File: src/rtl/vec_pkg.sv
// Shared encodings for the vector load/store sequencer: FSM states, lane count
// and the MemIn / VoutSel mux codes.
package vec_pkg;

  localparam int LANES  = 4;
  localparam int LANE_W = $clog2(LANES);

  localparam logic [2:0] SCALAR_SEL = 3'd4;

  localparam logic VOUT_ALU = 1'b0;
  localparam logic VOUT_MEM = 1'b1;

  localparam logic [2:0] ST_IDLE     = 3'd0;
  localparam logic [2:0] ST_WAIT_GNT = 3'd1;
  localparam logic [2:0] ST_ISSUE    = 3'd2;
  localparam logic [2:0] ST_DRAIN    = 3'd3;
  localparam logic [2:0] ST_DONE     = 3'd4;

endpackage

File: src/rtl/vmem_rd_tracker.sv
// Tracks outstanding memory reads as a READ_LATENCY-deep {valid, lane} shift
// register; the final stage decodes into the one-hot T-register load enables.
import vec_pkg::*;

module vmem_rd_tracker #(
  parameter int READ_LATENCY = 1
) (
  input  logic              clk_i,
  input  logic              rst_ni,
  input  logic              valid_i,
  input  logic [LANE_W-1:0] lane_i,
  output logic [LANES-1:0]  t_load_o,
  output logic              empty_o,
  output logic              last_o
);

  logic [READ_LATENCY-1:0] vld_q;
  logic [LANE_W-1:0]       lane_q [READ_LATENCY];
  logic                    upstream_vld;

  always_ff @(posedge clk_i or negedge rst_ni) begin
    if (!rst_ni) begin
      vld_q <= '0;
      for (int i = 0; i < READ_LATENCY; i++) lane_q[i] <= '0;
    end else begin
      vld_q[0]  <= valid_i;
      lane_q[0] <= lane_i;
      for (int i = 1; i < READ_LATENCY; i++) begin
        vld_q[i]  <= vld_q[i-1];
        lane_q[i] <= lane_q[i-1];
      end
    end
  end

  // last_o: nothing is queued behind the final stage, so the pipeline is
  // empty after this edge unless a new read enters.
  always_comb begin
    upstream_vld = 1'b0;
    for (int i = 0; i < READ_LATENCY - 1; i++) upstream_vld = upstream_vld | vld_q[i];
  end

  assign t_load_o = vld_q[READ_LATENCY-1] ? (LANES'(1) << lane_q[READ_LATENCY-1]) : '0;
  assign empty_o  = ~|vld_q;
  assign last_o   = ~upstream_vld;

endmodule

File: src/rtl/vmem_sequencer.sv
// Sequences the four byte accesses of a VLOAD/VSTORE over the shared 8-bit
// memory port and steers the T-register loads, MemIn lane select and VoutSel.
import vec_pkg::*;

module vmem_sequencer #(
  parameter int ADDR_W       = 8,
  parameter int READ_LATENCY = 1,
  parameter int SEL_W        = 3
) (
  input  logic              clock,
  input  logic              reset,
  input  logic              start,
  input  logic              is_store,
  input  logic [ADDR_W-1:0] base_addr,
  input  logic              mem_gnt,
  output logic              mem_req,
  output logic [ADDR_W-1:0] mem_addr,
  output logic              mem_read,
  output logic              mem_write,
  output logic [SEL_W-1:0]  mem_in_sel,
  output logic              vout_sel,
  output logic [LANES-1:0]  t_load,
  output logic              vrf_write,
  output logic              busy,
  output logic              done,
  output logic [2:0]        dbg_state
);

  // Handshake: mem_req is held from WAIT_GNT through the last ISSUE cycle; an
  // access happens only in ISSUE cycles where mem_gnt is sampled high, and a
  // low mem_gnt stalls the sequence without losing any lane.

  logic [2:0]        state_q, state_d;
  logic [LANE_W-1:0] cnt_q, cnt_d;
  logic              store_q, store_d;
  logic [ADDR_W-1:0] base_q, base_d;
  logic [ADDR_W-1:0] last_addr_q, last_addr_d;

  logic              issue;
  logic              last_lane;
  logic [ADDR_W-1:0] issue_addr;
  logic              rd_empty;
  logic              rd_last;

  assign issue      = (state_q == ST_ISSUE) && mem_gnt;
  assign last_lane  = (cnt_q == LANE_W'(LANES - 1));
  assign issue_addr = base_q + ADDR_W'(cnt_q);

  always_comb begin
    state_d     = state_q;
    cnt_d       = cnt_q;
    store_d     = store_q;
    base_d      = base_q;
    last_addr_d = last_addr_q;
    case (state_q)
      ST_IDLE: begin
        if (start) begin
          store_d = is_store;
          base_d  = base_addr;
          cnt_d   = '0;
          state_d = ST_WAIT_GNT;
        end
      end
      ST_WAIT_GNT: begin
        if (mem_gnt) state_d = ST_ISSUE;
      end
      ST_ISSUE: begin
        if (issue) begin
          cnt_d       = cnt_q + LANE_W'(1);
          last_addr_d = issue_addr;
          if (last_lane) state_d = store_q ? ST_DONE : ST_DRAIN;
        end
      end
      ST_DRAIN: begin
        if (rd_last) state_d = ST_DONE;
      end
      ST_DONE: state_d = ST_IDLE;
      default: state_d = ST_IDLE;
    endcase
  end

  always_ff @(posedge clock or negedge reset) begin
    if (!reset) begin
      state_q     <= ST_IDLE;
      cnt_q       <= '0;
      store_q     <= 1'b0;
      base_q      <= '0;
      last_addr_q <= '0;
    end else begin
      state_q     <= state_d;
      cnt_q       <= cnt_d;
      store_q     <= store_d;
      base_q      <= base_d;
      last_addr_q <= last_addr_d;
    end
  end

  vmem_rd_tracker #(
    .READ_LATENCY (READ_LATENCY)
  ) u_rd_tracker (
    .clk_i    (clock),
    .rst_ni   (reset),
    .valid_i  (issue && !store_q),
    .lane_i   (cnt_q),
    .t_load_o (t_load),
    .empty_o  (rd_empty),
    .last_o   (rd_last)
  );

  assign mem_req    = (state_q == ST_WAIT_GNT) || (state_q == ST_ISSUE);
  assign mem_read   = issue && !store_q;
  assign mem_write  = issue && store_q;
  assign mem_addr   = issue ? issue_addr : last_addr_q;
  assign mem_in_sel = (issue && store_q) ? SEL_W'(cnt_q) : SEL_W'(SCALAR_SEL);

  // VoutSel stays on memory across grant stalls between load lanes.
  assign vout_sel = (!store_q && (((state_q == ST_ISSUE) && (issue || cnt_q != '0)) ||
                                  ((state_q == ST_DRAIN) && !rd_empty)))
                    ? VOUT_MEM : VOUT_ALU;

  assign busy      = (state_q != ST_IDLE);
  assign done      = (state_q == ST_DONE);
  assign vrf_write = (state_q == ST_DONE) && !store_q;
  assign dbg_state = state_q;

endmodule
File: config.mk
export PLATFORM = ihp-sg13g2
export DESIGN_NAME = vmem_sequencer
export DESIGN_NICKNAME = d
export VERILOG_FILES = /design/src/rtl/vec_pkg.sv /design/src/rtl/vmem_rd_tracker.sv /design/src/rtl/vmem_sequencer.sv
export SDC_FILE = /design/constraint.sdc
export NUM_CORES = 1
export LEC_CHECK = 0
export BUFFER_PORTS_ARGS = -buffer_cell sg13g2_buf_2
export CAP_MARGIN = 5
export CORE_ASPECT_RATIO = 0.9
export CORE_MARGIN = 18
export CORE_UTILIZATION = 45
export DETAILED_ROUTE_END_ITERATION = 12
export PLACE_DENSITY = 0.7
export SETUP_SLACK_MARGIN = 0.05
export SLEW_MARGIN = 15
export SYNTH_ARGS = -nofsm -noshare
export SYNTH_HDL_FRONTEND = slang
export SYNTH_SLANG_ARGS = --single-unit
File: constraint.sdc
create_clock -name clock -period 1.15 [get_ports clock]
set_clock_uncertainty 0.05 [all_clocks]
set_input_delay 0 -clock clock [delete_from_list [all_inputs] [get_ports clock]]
set_output_delay 0 -clock clock [all_outputs]
set_load 0.02 [all_outputs]
==> results of run 1 <==
==> power by group <==
part / switching [mW] / total (mW) / internal [mW]
sequential: 0.183 / 1.92 / 1.73
combinational: 0.911 / 1.66 / 0.753
clock: 0.190 / 0.359 / 0.169
total: 1.28 / 3.94 / 2.65
==> repair_timing <==
item                                    in CTS  in global routing
pin swaps                                    4                 17
hold endpoints to repair                    12                  0
setup buffers                               10                 23
gates cloned                                 0                  0
resized for setup                           15                  8
hold buffers                                11                  0
endpoints found under the setup margin      10                 13
==> through the flow <==
step	std cells	TNS (ps)	cell area [µm²]
global placement	176	0	2730
CTS	205	0	3120
floorplan	133	0	2420
finish	226	-185	3310
detailed placement	176	0	2730
global route	226	-768	3310
==> worst paths after layout <==
kind | depth (start not counted) | from | end
setup / recovery | 6 | cnt_q[1] | mem_addr[5]
hold / removal | 3 | mem_gnt | dbg_state[0]
setup reg to reg | 8 | cnt_q[1] | last_addr_q[4]
hold reg to reg | 2 | last_addr_q[4] | last_addr_q[4]
max in group asynchronous | 3 | reset | dbg_state[1]
min in group asynchronous | 2 | reset | last_addr_q[3]
==> worst max-delay path: cells and delay by family (launching register included) <==
kind / cells / cell delay, ps
AOI/OAI and AO/OA: 2 / 240
xor gates and xnor gates: 1 / 140
DFF: 1 / 210
buffers and inverters: 2 / 260
and+or+nand+nor: 1 / 150
==> logic make-up (layout without fill, tap and decap cells) <==
group | count (synthesis) | after routing | synth area share, %
xor+xnor | 9 | 9 | 5.41
mux | 10 | 10 | 7.59
buf+inv | 15 | 108 | 7.29
simple gates | 50 | 50 | 19.6
flops | 25 | 25 | 50.7
compound gates | 24 | 24 | 9.39
==> area by class of cell <==
type / instances / area share [%]
multi-input combinational: 93 / 31.3
timing repair buffer: 93 / 27.3
clock buffer: 5 / 2.19
clock inverter: 3 / 0.493
inverter: 7 / 1.15
sequential: 25 / 37.5
==> state kept, by name, summed over array words and instances, names as in the netlist <==
register / count
dbg_state: 3
last_addr_q: 8
cnt_q: 2
base_q: 8
store_q: 1
u_rd_tracker.vld_q: 1
u_rd_tracker.lane_q: 2
==> placed cells by master, fill, tap and decap left out <==
cell type      synthesis  final
nor3_1                 4      2
mux2_1                 9      9
nand2b_1               4      4
and3_1                 1      1
buf_2                  2     42
a21oi_1                1      1
inv_1                  7     10
nand3b_1               1      1
nor2b_1                5      5
o21ai_1               19     19
nor4_1                 2      2
buf_8                  1      2
xnor2_1                9      9
dfrbpq_1              25     15
a22oi_1                3      3
nor2_1                 6      4
mux2_2                 1      1
nand4_1                3      3
nor2_2                 2      4
buf_4                  3      8
nor4_2                 2      2
nand2_1               12     12
nor3_2                 1      3
and2_1                 5      5
a21o_1                 1      1
dlygate4sd3_1          0     11
buf_1                  1     35
nand3_1                2      2
dfrbpq_2               0     10
==> routing by layer <==
| metal | share of wire, % | global-route usage, % | routed length, µm |
|---|---|---|---|
| Metal2 | 58 | 16.7 | 3130 |
| Metal3 | 39 | 8.14 | 2120 |
| Metal5 | 0 | 0 | 0 |
| Metal4 | 3.3 | 0 | 178 |
==> parameters.txt, run 1 <==
Parameter                              Value

Logic synthesis
  Number of warning messages in the yosys log    1
  Cell taking the most area after synthesis    dfrbpq_1
  Commonest cells post-synth    dfrbpq_1, o21ai_1, nand2_1
  Main synth FF type    dfrbpq_1
  Top-area cell type share of the netlist area    50.7%
  Register area share after synthesis    50.7%
  Most used standard cell by instance count after synthesis    dfrbpq_1
  Synthesized area divided by synthesized cell count    18.2 µm²
  Mapped Nets    146
  Number of storage elements in the synthesis netlist    25
  Distinct cell type count after synthesis    28
  Largest cells by area after synthesis    dfrbpq_1, o21ai_1, mux2_1
  Number of standard cells after synthesis    133
  Post-Syn Area    0.00241 mm²

Setup path
  Worst path required time    1100 ps
  Critical Path Slowest Stage Cell    dfrbpq_2
  Critical path's most frequent cell    buf_2
  Register-to-register setup slack    40 ps
  Critical Path Source Type    flip-flop
  Slowest Stage Delay on Critical Path    210 ps
  CP max FO    4
  Series of cell instances along the critical path    a22oi_1, buf_2, nor4_2, xnor2_1, o21ai_1, buf_2
  Arrival time reported for the critical path endpoint    1200 ps
  Kind of critical path    reg2out
  Capturing element type of the critical path    output port

STA
  Headroom to the max-slew limit    90.7%
  Max-slew violation total from the final report    0
  F_max    801 MHz
  Count of endpoints failing hold in the final timing report    0
  RSZ-0062 raised after global routing    yes
  Crit share post-route    108%
  Crit path time final    1250 ps
  Endpoints failing setup    4
  Final worst hold slack    12.8 ps
  Worst setup margin    -97.7 ps
  Max-fanout violation count    0
  Measured slew at the worst slew-check pin    233 ps

Power and ir drop
  Leakage power total    145 nW
  Power Dens Cells    1190 mW/mm²
  Worst supply voltage drop on vdd    0.00783 V
  Power consumption    3.94 mW

Finish
  Fillers    261
  Storage cell area    0.00124 mm²
  Nets@finish    238
  Number of diodes added for antenna fixing    0
  Area of the multi-input gates    0.00104 mm²
  Ratio of cells with drive above 1 in the final layout    31.9%
  Syn-to-layout area delta    37.1%
  Final design utilization    63.4%

GRT
  Antenna violations before repair    0
  Vias in the first global route    1223
  Largest net degree at the start of global routing    9
  Gr usage total    5.94%
  Wire length of the first global-routing pass    7800 µm
  Total overflow reported by the global router    0

Min path
  Hold WC Path Type    in2reg

Drt
  Post-DRT Antenna Nets    0
  Number of design-rule violations left by the first detailed-router iteration    83
  Total wire length    5430 µm
  Post-detailed-route wirelength per cell    24.0 µm
  Via density per instance    5.65
  Detailed-route via count    1278
  Router iterations before antenna repair    4
  DRC errors left    0

Clock tree
  Clock slew at the register clock pins of the worst setup and hold paths    50 ps
  Maximum level of the CTS H-tree    2
  CTS tree    built
  Number of buffers added by the clock tree synthesis step    5
  Number of clock sinks    25
  Root Buffer    buf_4
  Source-to-sink clock delay at the later pin of the worst-skew pair    190 ps
  Max Root-Sink Buffers    2

Floorplanning
  Core area    0.00523 mm²
  Horizontal die dimension    113 µm
  Die Ht    105 µm
  Starting Density    46.2%
  I/O pin count    38
  TAP cells    0
  Area enclosed by the die boundary    0.0119 mm²
  Standard-cell rows    18

Placed design
  Gp weighted congestion    0.493
  Worst slack, placed    83.8 ps
  Total of buffers placed on input and output ports    37
  Sum of net half-perimeters after detailed placement    3600 µm

Flow run
  Count of max-cap constraint violations    0

Status
  Outcome    complete, but fails checks
  Violations in the final reports    negative setup slack
Power figures use the tool's default switching activity.
==> run 2: changes to the inputs <==
Settings changed: BUFFER_PORTS_ARGS -buffer_cell sg13g2_buf_2 to -buffer_cell sg13g2_buf_1.
==> parameters.txt, run 2 (same netlist as run 1, synthesis figures left out) <==
Parameter                              Value

GRT
  Largest net degree at the start of global routing    9 (unchanged)
  Gr usage total    5.36% (was 5.94%)
  Vias in the first global route    1141 (was 1223)
  Antenna violations before repair    0 (unchanged)
  Total overflow reported by the global router    0 (unchanged)
  Wire length of the first global-routing pass    6940 µm (was 7800 µm)

Finish
  Syn-to-layout area delta    30.3% (was 37.1%)
  Final design utilization    60.2% (was 63.4%)
  Fillers    263 (was 261)
  Commonest non-fill, non-tap cell in the layout    buf_1 (was buf_2)
  Nets@finish    224 (was 238)
  Highest-count cells in the layout ignoring fill and taps    buf_1, o21ai_1, buf_2 (was buf_2, buf_1, o21ai_1)
  Number of diodes added for antenna fixing    0 (unchanged)
  Ratio of cells with drive above 1 in the final layout    22.6% (was 31.9%)

STA
  Max-fanout violation count    0 (unchanged)
  RSZ-0062 raised after global routing    yes (unchanged)
  Final worst hold slack    36.5 ps (was 12.8 ps)
  Measured slew at the worst slew-check pin    209 ps (was 233 ps)
  Crit share post-route    100% (was 108%)
  F_max    868 MHz (was 801 MHz)
  Headroom to the max-slew limit    91.7% (was 90.7%)
  Endpoints failing setup    1 (was 4)
  Setup TNS    -1.63 ps (was -185 ps)
  Max-slew violation total from the final report    0 (unchanged)
  Count of endpoints failing hold in the final timing report    0 (unchanged)
  Worst setup margin    -1.63 ps (was -97.7 ps)
  Crit path time final    1150 ps (was 1250 ps)

Placed design
  Worst slack, placed    112 ps (was 83.8 ps)
  Sum of net half-perimeters after detailed placement    3370 µm (was 3600 µm)
  Total of buffers placed on input and output ports    37 (unchanged)
  Gp weighted congestion    0.493 (about the same)

Drt
  Via density per instance    5.42 (was 5.65)
  Post-detailed-route wirelength per cell    21.4 µm (was 24.0 µm)
  Number of design-rule violations left by the first detailed-router iteration    41 (was 83)
  Total wire length    4530 µm (was 5430 µm)
  Post-DRT Antenna Nets    0 (unchanged)
  DRC errors left    0 (unchanged)
  Total routed wire length on the Metal2 layer    2670 µm (was 3130 µm)
  WL Metal3    1790 µm (was 2120 µm)
  Metal4 wirelength from detailed routing    78 µm (was 178 µm)
  Detailed-route via count    1150 (was 1278)
  Router iterations before antenna repair    4 (unchanged)

Power and ir drop
  Worst supply voltage drop on vdd    0.00656 V (was 0.00783 V)
  Power consumption    3.81 mW (was 3.94 mW)
  Power Dens Cells    1210 mW/mm² (was 1190 mW/mm²)
  Leakage power total    153 nW (was 145 nW)

Floorplanning
  TAP cells    0 (unchanged)
  Die Ht    105 µm (unchanged)
  Core area    0.00523 mm² (unchanged)
  Standard-cell rows    18 (unchanged)
  Area enclosed by the die boundary    0.0119 mm² (unchanged)
  Horizontal die dimension    113 µm (unchanged)
  I/O pin count    38 (unchanged)
  Starting Density    46.2% (unchanged)

Clock tree
  Number of buffers added by the clock tree synthesis step    5 (unchanged)
  Clock slew at the register clock pins of the worst setup and hold paths    40 ps (was 50 ps)
  Root Buffer    buf_4 (unchanged)
  CTS tree    built (unchanged)
  Max Root-Sink Buffers    2 (unchanged)
  Number of clock sinks    25 (unchanged)
  Maximum level of the CTS H-tree    2 (unchanged)
  Source-to-sink clock delay at the later pin of the worst-skew pair    190 ps (about the same)

Setup path
  Slowest Stage Delay on Critical Path    190 ps (was 210 ps)
  Series of cell instances along the critical path    buf_2, nor2_2, nor3_2, xnor2_1, o21ai_1, buf_2 (was a22oi_1, buf_2, nor4_2, xnor2_1, o21ai_1, buf_2)
  Critical Path Slowest Stage Cell    dfrbpq_2 (unchanged)
  Critical Path Source Type    flip-flop (unchanged)
  R2r startpoint    base_q[1] (was cnt_q[1])
  Capturing element type of the critical path    output port (unchanged)
  CP max FO    6 (was 4)
  Cell count of the worst reg-to-reg path    7 (was 8)
  Arrival time reported for the critical path endpoint    1100 ps (was 1200 ps)
  Worst path required time    1100 ps (about the same)
  End of the worst register-to-register path    last_addr_q[7] (was last_addr_q[4])
  Critical path's most frequent cell    buf_2 (unchanged)
  Register-to-register setup slack    90 ps (was 40 ps)
  Kind of critical path    reg2out (unchanged)

Min path
  Hold WC Path Type    in2reg (unchanged)
  Hold Startpoint    mem_gnt (unchanged)
  Worst Hold Path Cells    3 (unchanged)
  Worst-case hold path end point    dbg_state[1] (was dbg_state[0])

Flow run
  Count of max-cap constraint violations    0 (unchanged)

Status
  Outcome    complete, but fails checks (unchanged)
  Violations in the final reports    negative setup slack (unchanged)
[run 2: changes by cell type in the layout (fill, tap and decap cells not counted)]
cell | before | now
nor3_1 | 2 | 3
buf_2 | 42 | 18
dlygate4sd3_1 | 11 | 9
nor3_2 | 3 | 2
nand2b_2 | 0 | 1
nand2b_1 | 4 | 3
buf_1 | 35 | 47
[run 2: power by group]
group,internal [mW],total [mW],switching (mW)
combinational,0.714,1.56,0.842
sequential,1.73,1.91,0.175
clock,0.168,0.346,0.177
total,2.62,3.81,1.19
[run 2: timing repair]
item                                   CTS  global route
hold buffers                             9             0
setup buffers                           10             6
setup endpoints to repair               11            20
endpoints found under the hold margin    9             0
pin swaps                                4             9
gates resized for setup                 25            13
[run 2: per-stage QoR]
stage	cell area, µm²	std cells
2_1_floorplan	2420	133
3_3_place_gp	2670	179
3_5_place_dp	2670	179
4_1_cts	3040	206
5_1_grt	3150	212
6_report	3150	212
[run 2: per-layer routing]
| metal | vias to the layer above | track usage (%) | share of wire [%] |
|---|---|---|---|
| Metal2 | 504 | 14.6 | 59 |
| Metal3 | 16 | 7.71 | 39 |
| Metal1 | 630 | - | - |
| Metal4 | 0 | 0 | 1.7 |
| Metal5 | - | 0 | 0 |
[run 2: critical path: cells and delay by family (launching register included)]
kind / cells / cell delay, ps
xor gates and xnor gates: 1 / 130
and+or+nand+nor: 2 / 240
DFF: 1 / 190
buffers and inverters: 2 / 230
AOI/OAI and AO/OA: 1 / 130
[run 2: cell type report]
class                           instances  area [µm²]  share of cell area (%)
Timing Repair Buffer                   79         742                    23.6
Clock buffer                            5        72.6                    2.31
Clock inverter                          3        16.3                   0.519
Multi-Input combinational cell         93        1030                    32.9
Sequential cell                        25        1240                    39.5
Inverter                                7        38.1                    1.21
[run 2: worst max-delay path by stage]
stage                 startpoint                 end  slack, ps  depth (start not counted)
detailed placement  dbg_state[2]         mem_addr[4]        110                          7
finish                 base_q[1]         mem_addr[4]         -2                          6
CTS                    base_q[1]         mem_addr[7]         20                          6
global placement        cnt_q[1]        dbg_state[1]        160                          6
global route           base_q[1]         mem_addr[4]        -70                          6
floorplan           dbg_state[0]  u_rd_tracker.vld_q        140                          6
==> run 3: changes to the inputs <==
Settings changed: RECOVER_POWER set to 50.
==> parameters.txt, run 3 (same netlist as run 1, synthesis figures left out) <==
Parameter                              Value

Floorplanning
  Area enclosed by the die boundary    0.0119 mm² (unchanged)
  Standard-cell rows    18 (unchanged)
  Die Ht    105 µm (unchanged)
  Core area    0.00523 mm² (unchanged)
  I/O pin count    38 (unchanged)
  Horizontal die dimension    113 µm (unchanged)
  TAP cells    0 (unchanged)
  Starting Density    46.2% (unchanged)

GRT
  Gr usage total    5.36% (unchanged)
  Total overflow reported by the global router    0 (unchanged)
  Largest net degree at the start of global routing    9 (unchanged)
  Vias in the first global route    1141 (unchanged)
  Wire length of the first global-routing pass    6940 µm (unchanged)
  Antenna violations before repair    0 (unchanged)

Clock tree
  Max Root-Sink Buffers    2 (unchanged)
  Maximum level of the CTS H-tree    2 (unchanged)
  CTS tree    built (unchanged)
  Number of clock sinks    25 (unchanged)
  Clock slew at the register clock pins of the worst setup and hold paths    40 ps (about the same)
  Number of buffers added by the clock tree synthesis step    5 (unchanged)
  Root Buffer    buf_4 (unchanged)
  Source-to-sink clock delay at the later pin of the worst-skew pair    190 ps (about the same)

Drt
  Router iterations before antenna repair    4 (unchanged)
  WL Metal3    1780 µm (was 1790 µm)
  Detailed-route via count    1150 (unchanged)
  DRC errors left    0 (unchanged)
  Number of design-rule violations left by the first detailed-router iteration    44 (was 41)
  Total wire length    4520 µm (was 4530 µm)
  Post-DRT Antenna Nets    0 (unchanged)
  Total routed wire length on the Metal2 layer    2620 µm (was 2670 µm)
  Post-detailed-route wirelength per cell    21.3 µm (was 21.4 µm)
  Via density per instance    5.42 (unchanged)
  Metal4 wirelength from detailed routing    117 µm (was 78 µm)

Placed design
  Gp weighted congestion    0.493 (unchanged)
  Total of buffers placed on input and output ports    37 (unchanged)
  Number of cells in the design after placement    179 (unchanged)
  Sum of net half-perimeters after detailed placement    3370 µm (unchanged)
  Post-DP Area    0.00267 mm² (unchanged)

STA
  Crit share post-route    100% (about the same)
  Max-fanout violation count    0 (unchanged)
  Measured slew at the worst slew-check pin    209 ps (about the same)
  RSZ-0062 raised after global routing    yes (unchanged)
  Count of endpoints failing hold in the final timing report    0 (unchanged)
  Max-slew violation total from the final report    0 (unchanged)
  Endpoints failing setup    0 (was 1)
  Headroom to the max-slew limit    91.7% (about the same)
  Setup TNS    0 ps (was -1.63 ps)
  Crit path time final    1150 ps (about the same)
  F_max    870 MHz (was 868 MHz)

Status
  Outcome    complete, no violations (was complete, but fails checks)

Finish
  Highest-count cells in the layout ignoring fill and taps    buf_1, o21ai_1, buf_2 (unchanged)
  Design area    0.00314 mm² (was 0.00315 mm²)
  Commonest non-fill, non-tap cell in the layout    buf_1 (unchanged)
  Ratio of cells with drive above 1 in the final layout    21.7% (was 22.6%)
  Final design utilization    60.1% (was 60.2%)
  Syn-to-layout area delta    30.1% (was 30.3%)
  Number of diodes added for antenna fixing    0 (unchanged)
  Fillers    265 (was 263)
  Final instance count without filler cells    212 (unchanged)
  Nets@finish    224 (unchanged)

Setup path
  Kind of critical path    reg2out (unchanged)
  Crit path buffers/inverters    2 (unchanged)
  CP max FO    6 (unchanged)
  Series of cell instances along the critical path    buf_2, nor2_2, nor3_1, xnor2_1, o21ai_1, buf_2 (was buf_2, nor2_2, nor3_2, xnor2_1, o21ai_1, buf_2)
  Arrival time reported for the critical path endpoint    1100 ps (about the same)
  Worst path required time    1100 ps (about the same)
  Critical path's most frequent cell    buf_2 (unchanged)
  Critical Path Slowest Stage Cell    dfrbpq_2 (unchanged)
  Critical Path Source Type    flip-flop (unchanged)
  Slowest Stage Delay on Critical Path    190 ps (about the same)
  Capturing element type of the critical path    output port (unchanged)
  Delay-heaviest family, CP    simple AND/OR/NAND/NOR gates (unchanged)
  Register-to-register setup slack    90 ps (about the same)

Power and ir drop
  Power consumption    3.80 mW (was 3.81 mW)
  Leakage power total    153 nW (about the same)
  Worst supply voltage drop on vdd    0.00653 V (was 0.00656 V)
  Power Dens Cells    1210 mW/mm² (about the same)

Flow run
  Count of max-cap constraint violations    0 (unchanged)

Min path
  Hold WC Path Type    in2reg (unchanged)
-- run 3: stage by stage --
| step | hold slack, ps | setup slack [ps] |
|---|---|---|
| CTS | 29.8 | 21.2 |
| global route | 43.2 | -73.2 |
| finish | 36.7 | 0.184 |
| global placement | 140 | 156 |
| detailed placement | 141 | 112 |
| floorplan | 47.0 | 137 |
-- run 3: where the power goes --
group | internal [mW] | switching [mW]
Combinational | 0.709 | 0.839
Sequential | 1.73 | 0.174
Clock | 0.168 | 0.177
Total | 2.61 | 1.19
-- run 3: timing repair --
item                                    in CTS  in global routing
resized for setup                           25                 13
hold buffers                                 9                  0
pin swaps                                    4                  9
endpoints found under the setup margin      11                 20
endpoints found under the hold margin        9                  0
setup buffers                               10                  6
-- run 3: final timing paths --
path,startpoint,endpoint,cells past startpoint
min,mem_gnt,dbg_state[1],3
min reg2reg,dbg_state[2],dbg_state[1],1
max in group asynchronous,reset,store_q,2
max reg2reg,base_q[1],last_addr_q[7],7
min in group asynchronous,reset,base_q[3],1
max,base_q[1],mem_addr[6],6
-- run 3: final cells by class --
cell class / instances / area (µm²) / area share, %
Multi-Input combinational cell: 93 / 1030 / 32.9
Clock buffer: 5 / 72.6 / 2.31
Clock inverter: 3 / 16.3 / 0.520
Inverter: 7 / 38.1 / 1.21
Timing Repair Buffer: 79 / 738 / 23.5
Sequential cell: 25 / 1240 / 39.5
-- run 3: per-layer routing --
layer   share of wire, %  vias to the layer above  GRT usage (%)
Metal4               2.6                        0              0
Metal5                 0                        -              0
Metal1                 -                      630              -
Metal2                58                      502           14.6
Metal3                39                       18           7.71
-- run 3: tightest hold or removal path, cell delays in order --
cell     delay, ps
buf_1          110
a22oi_1         90
nor2_1          40
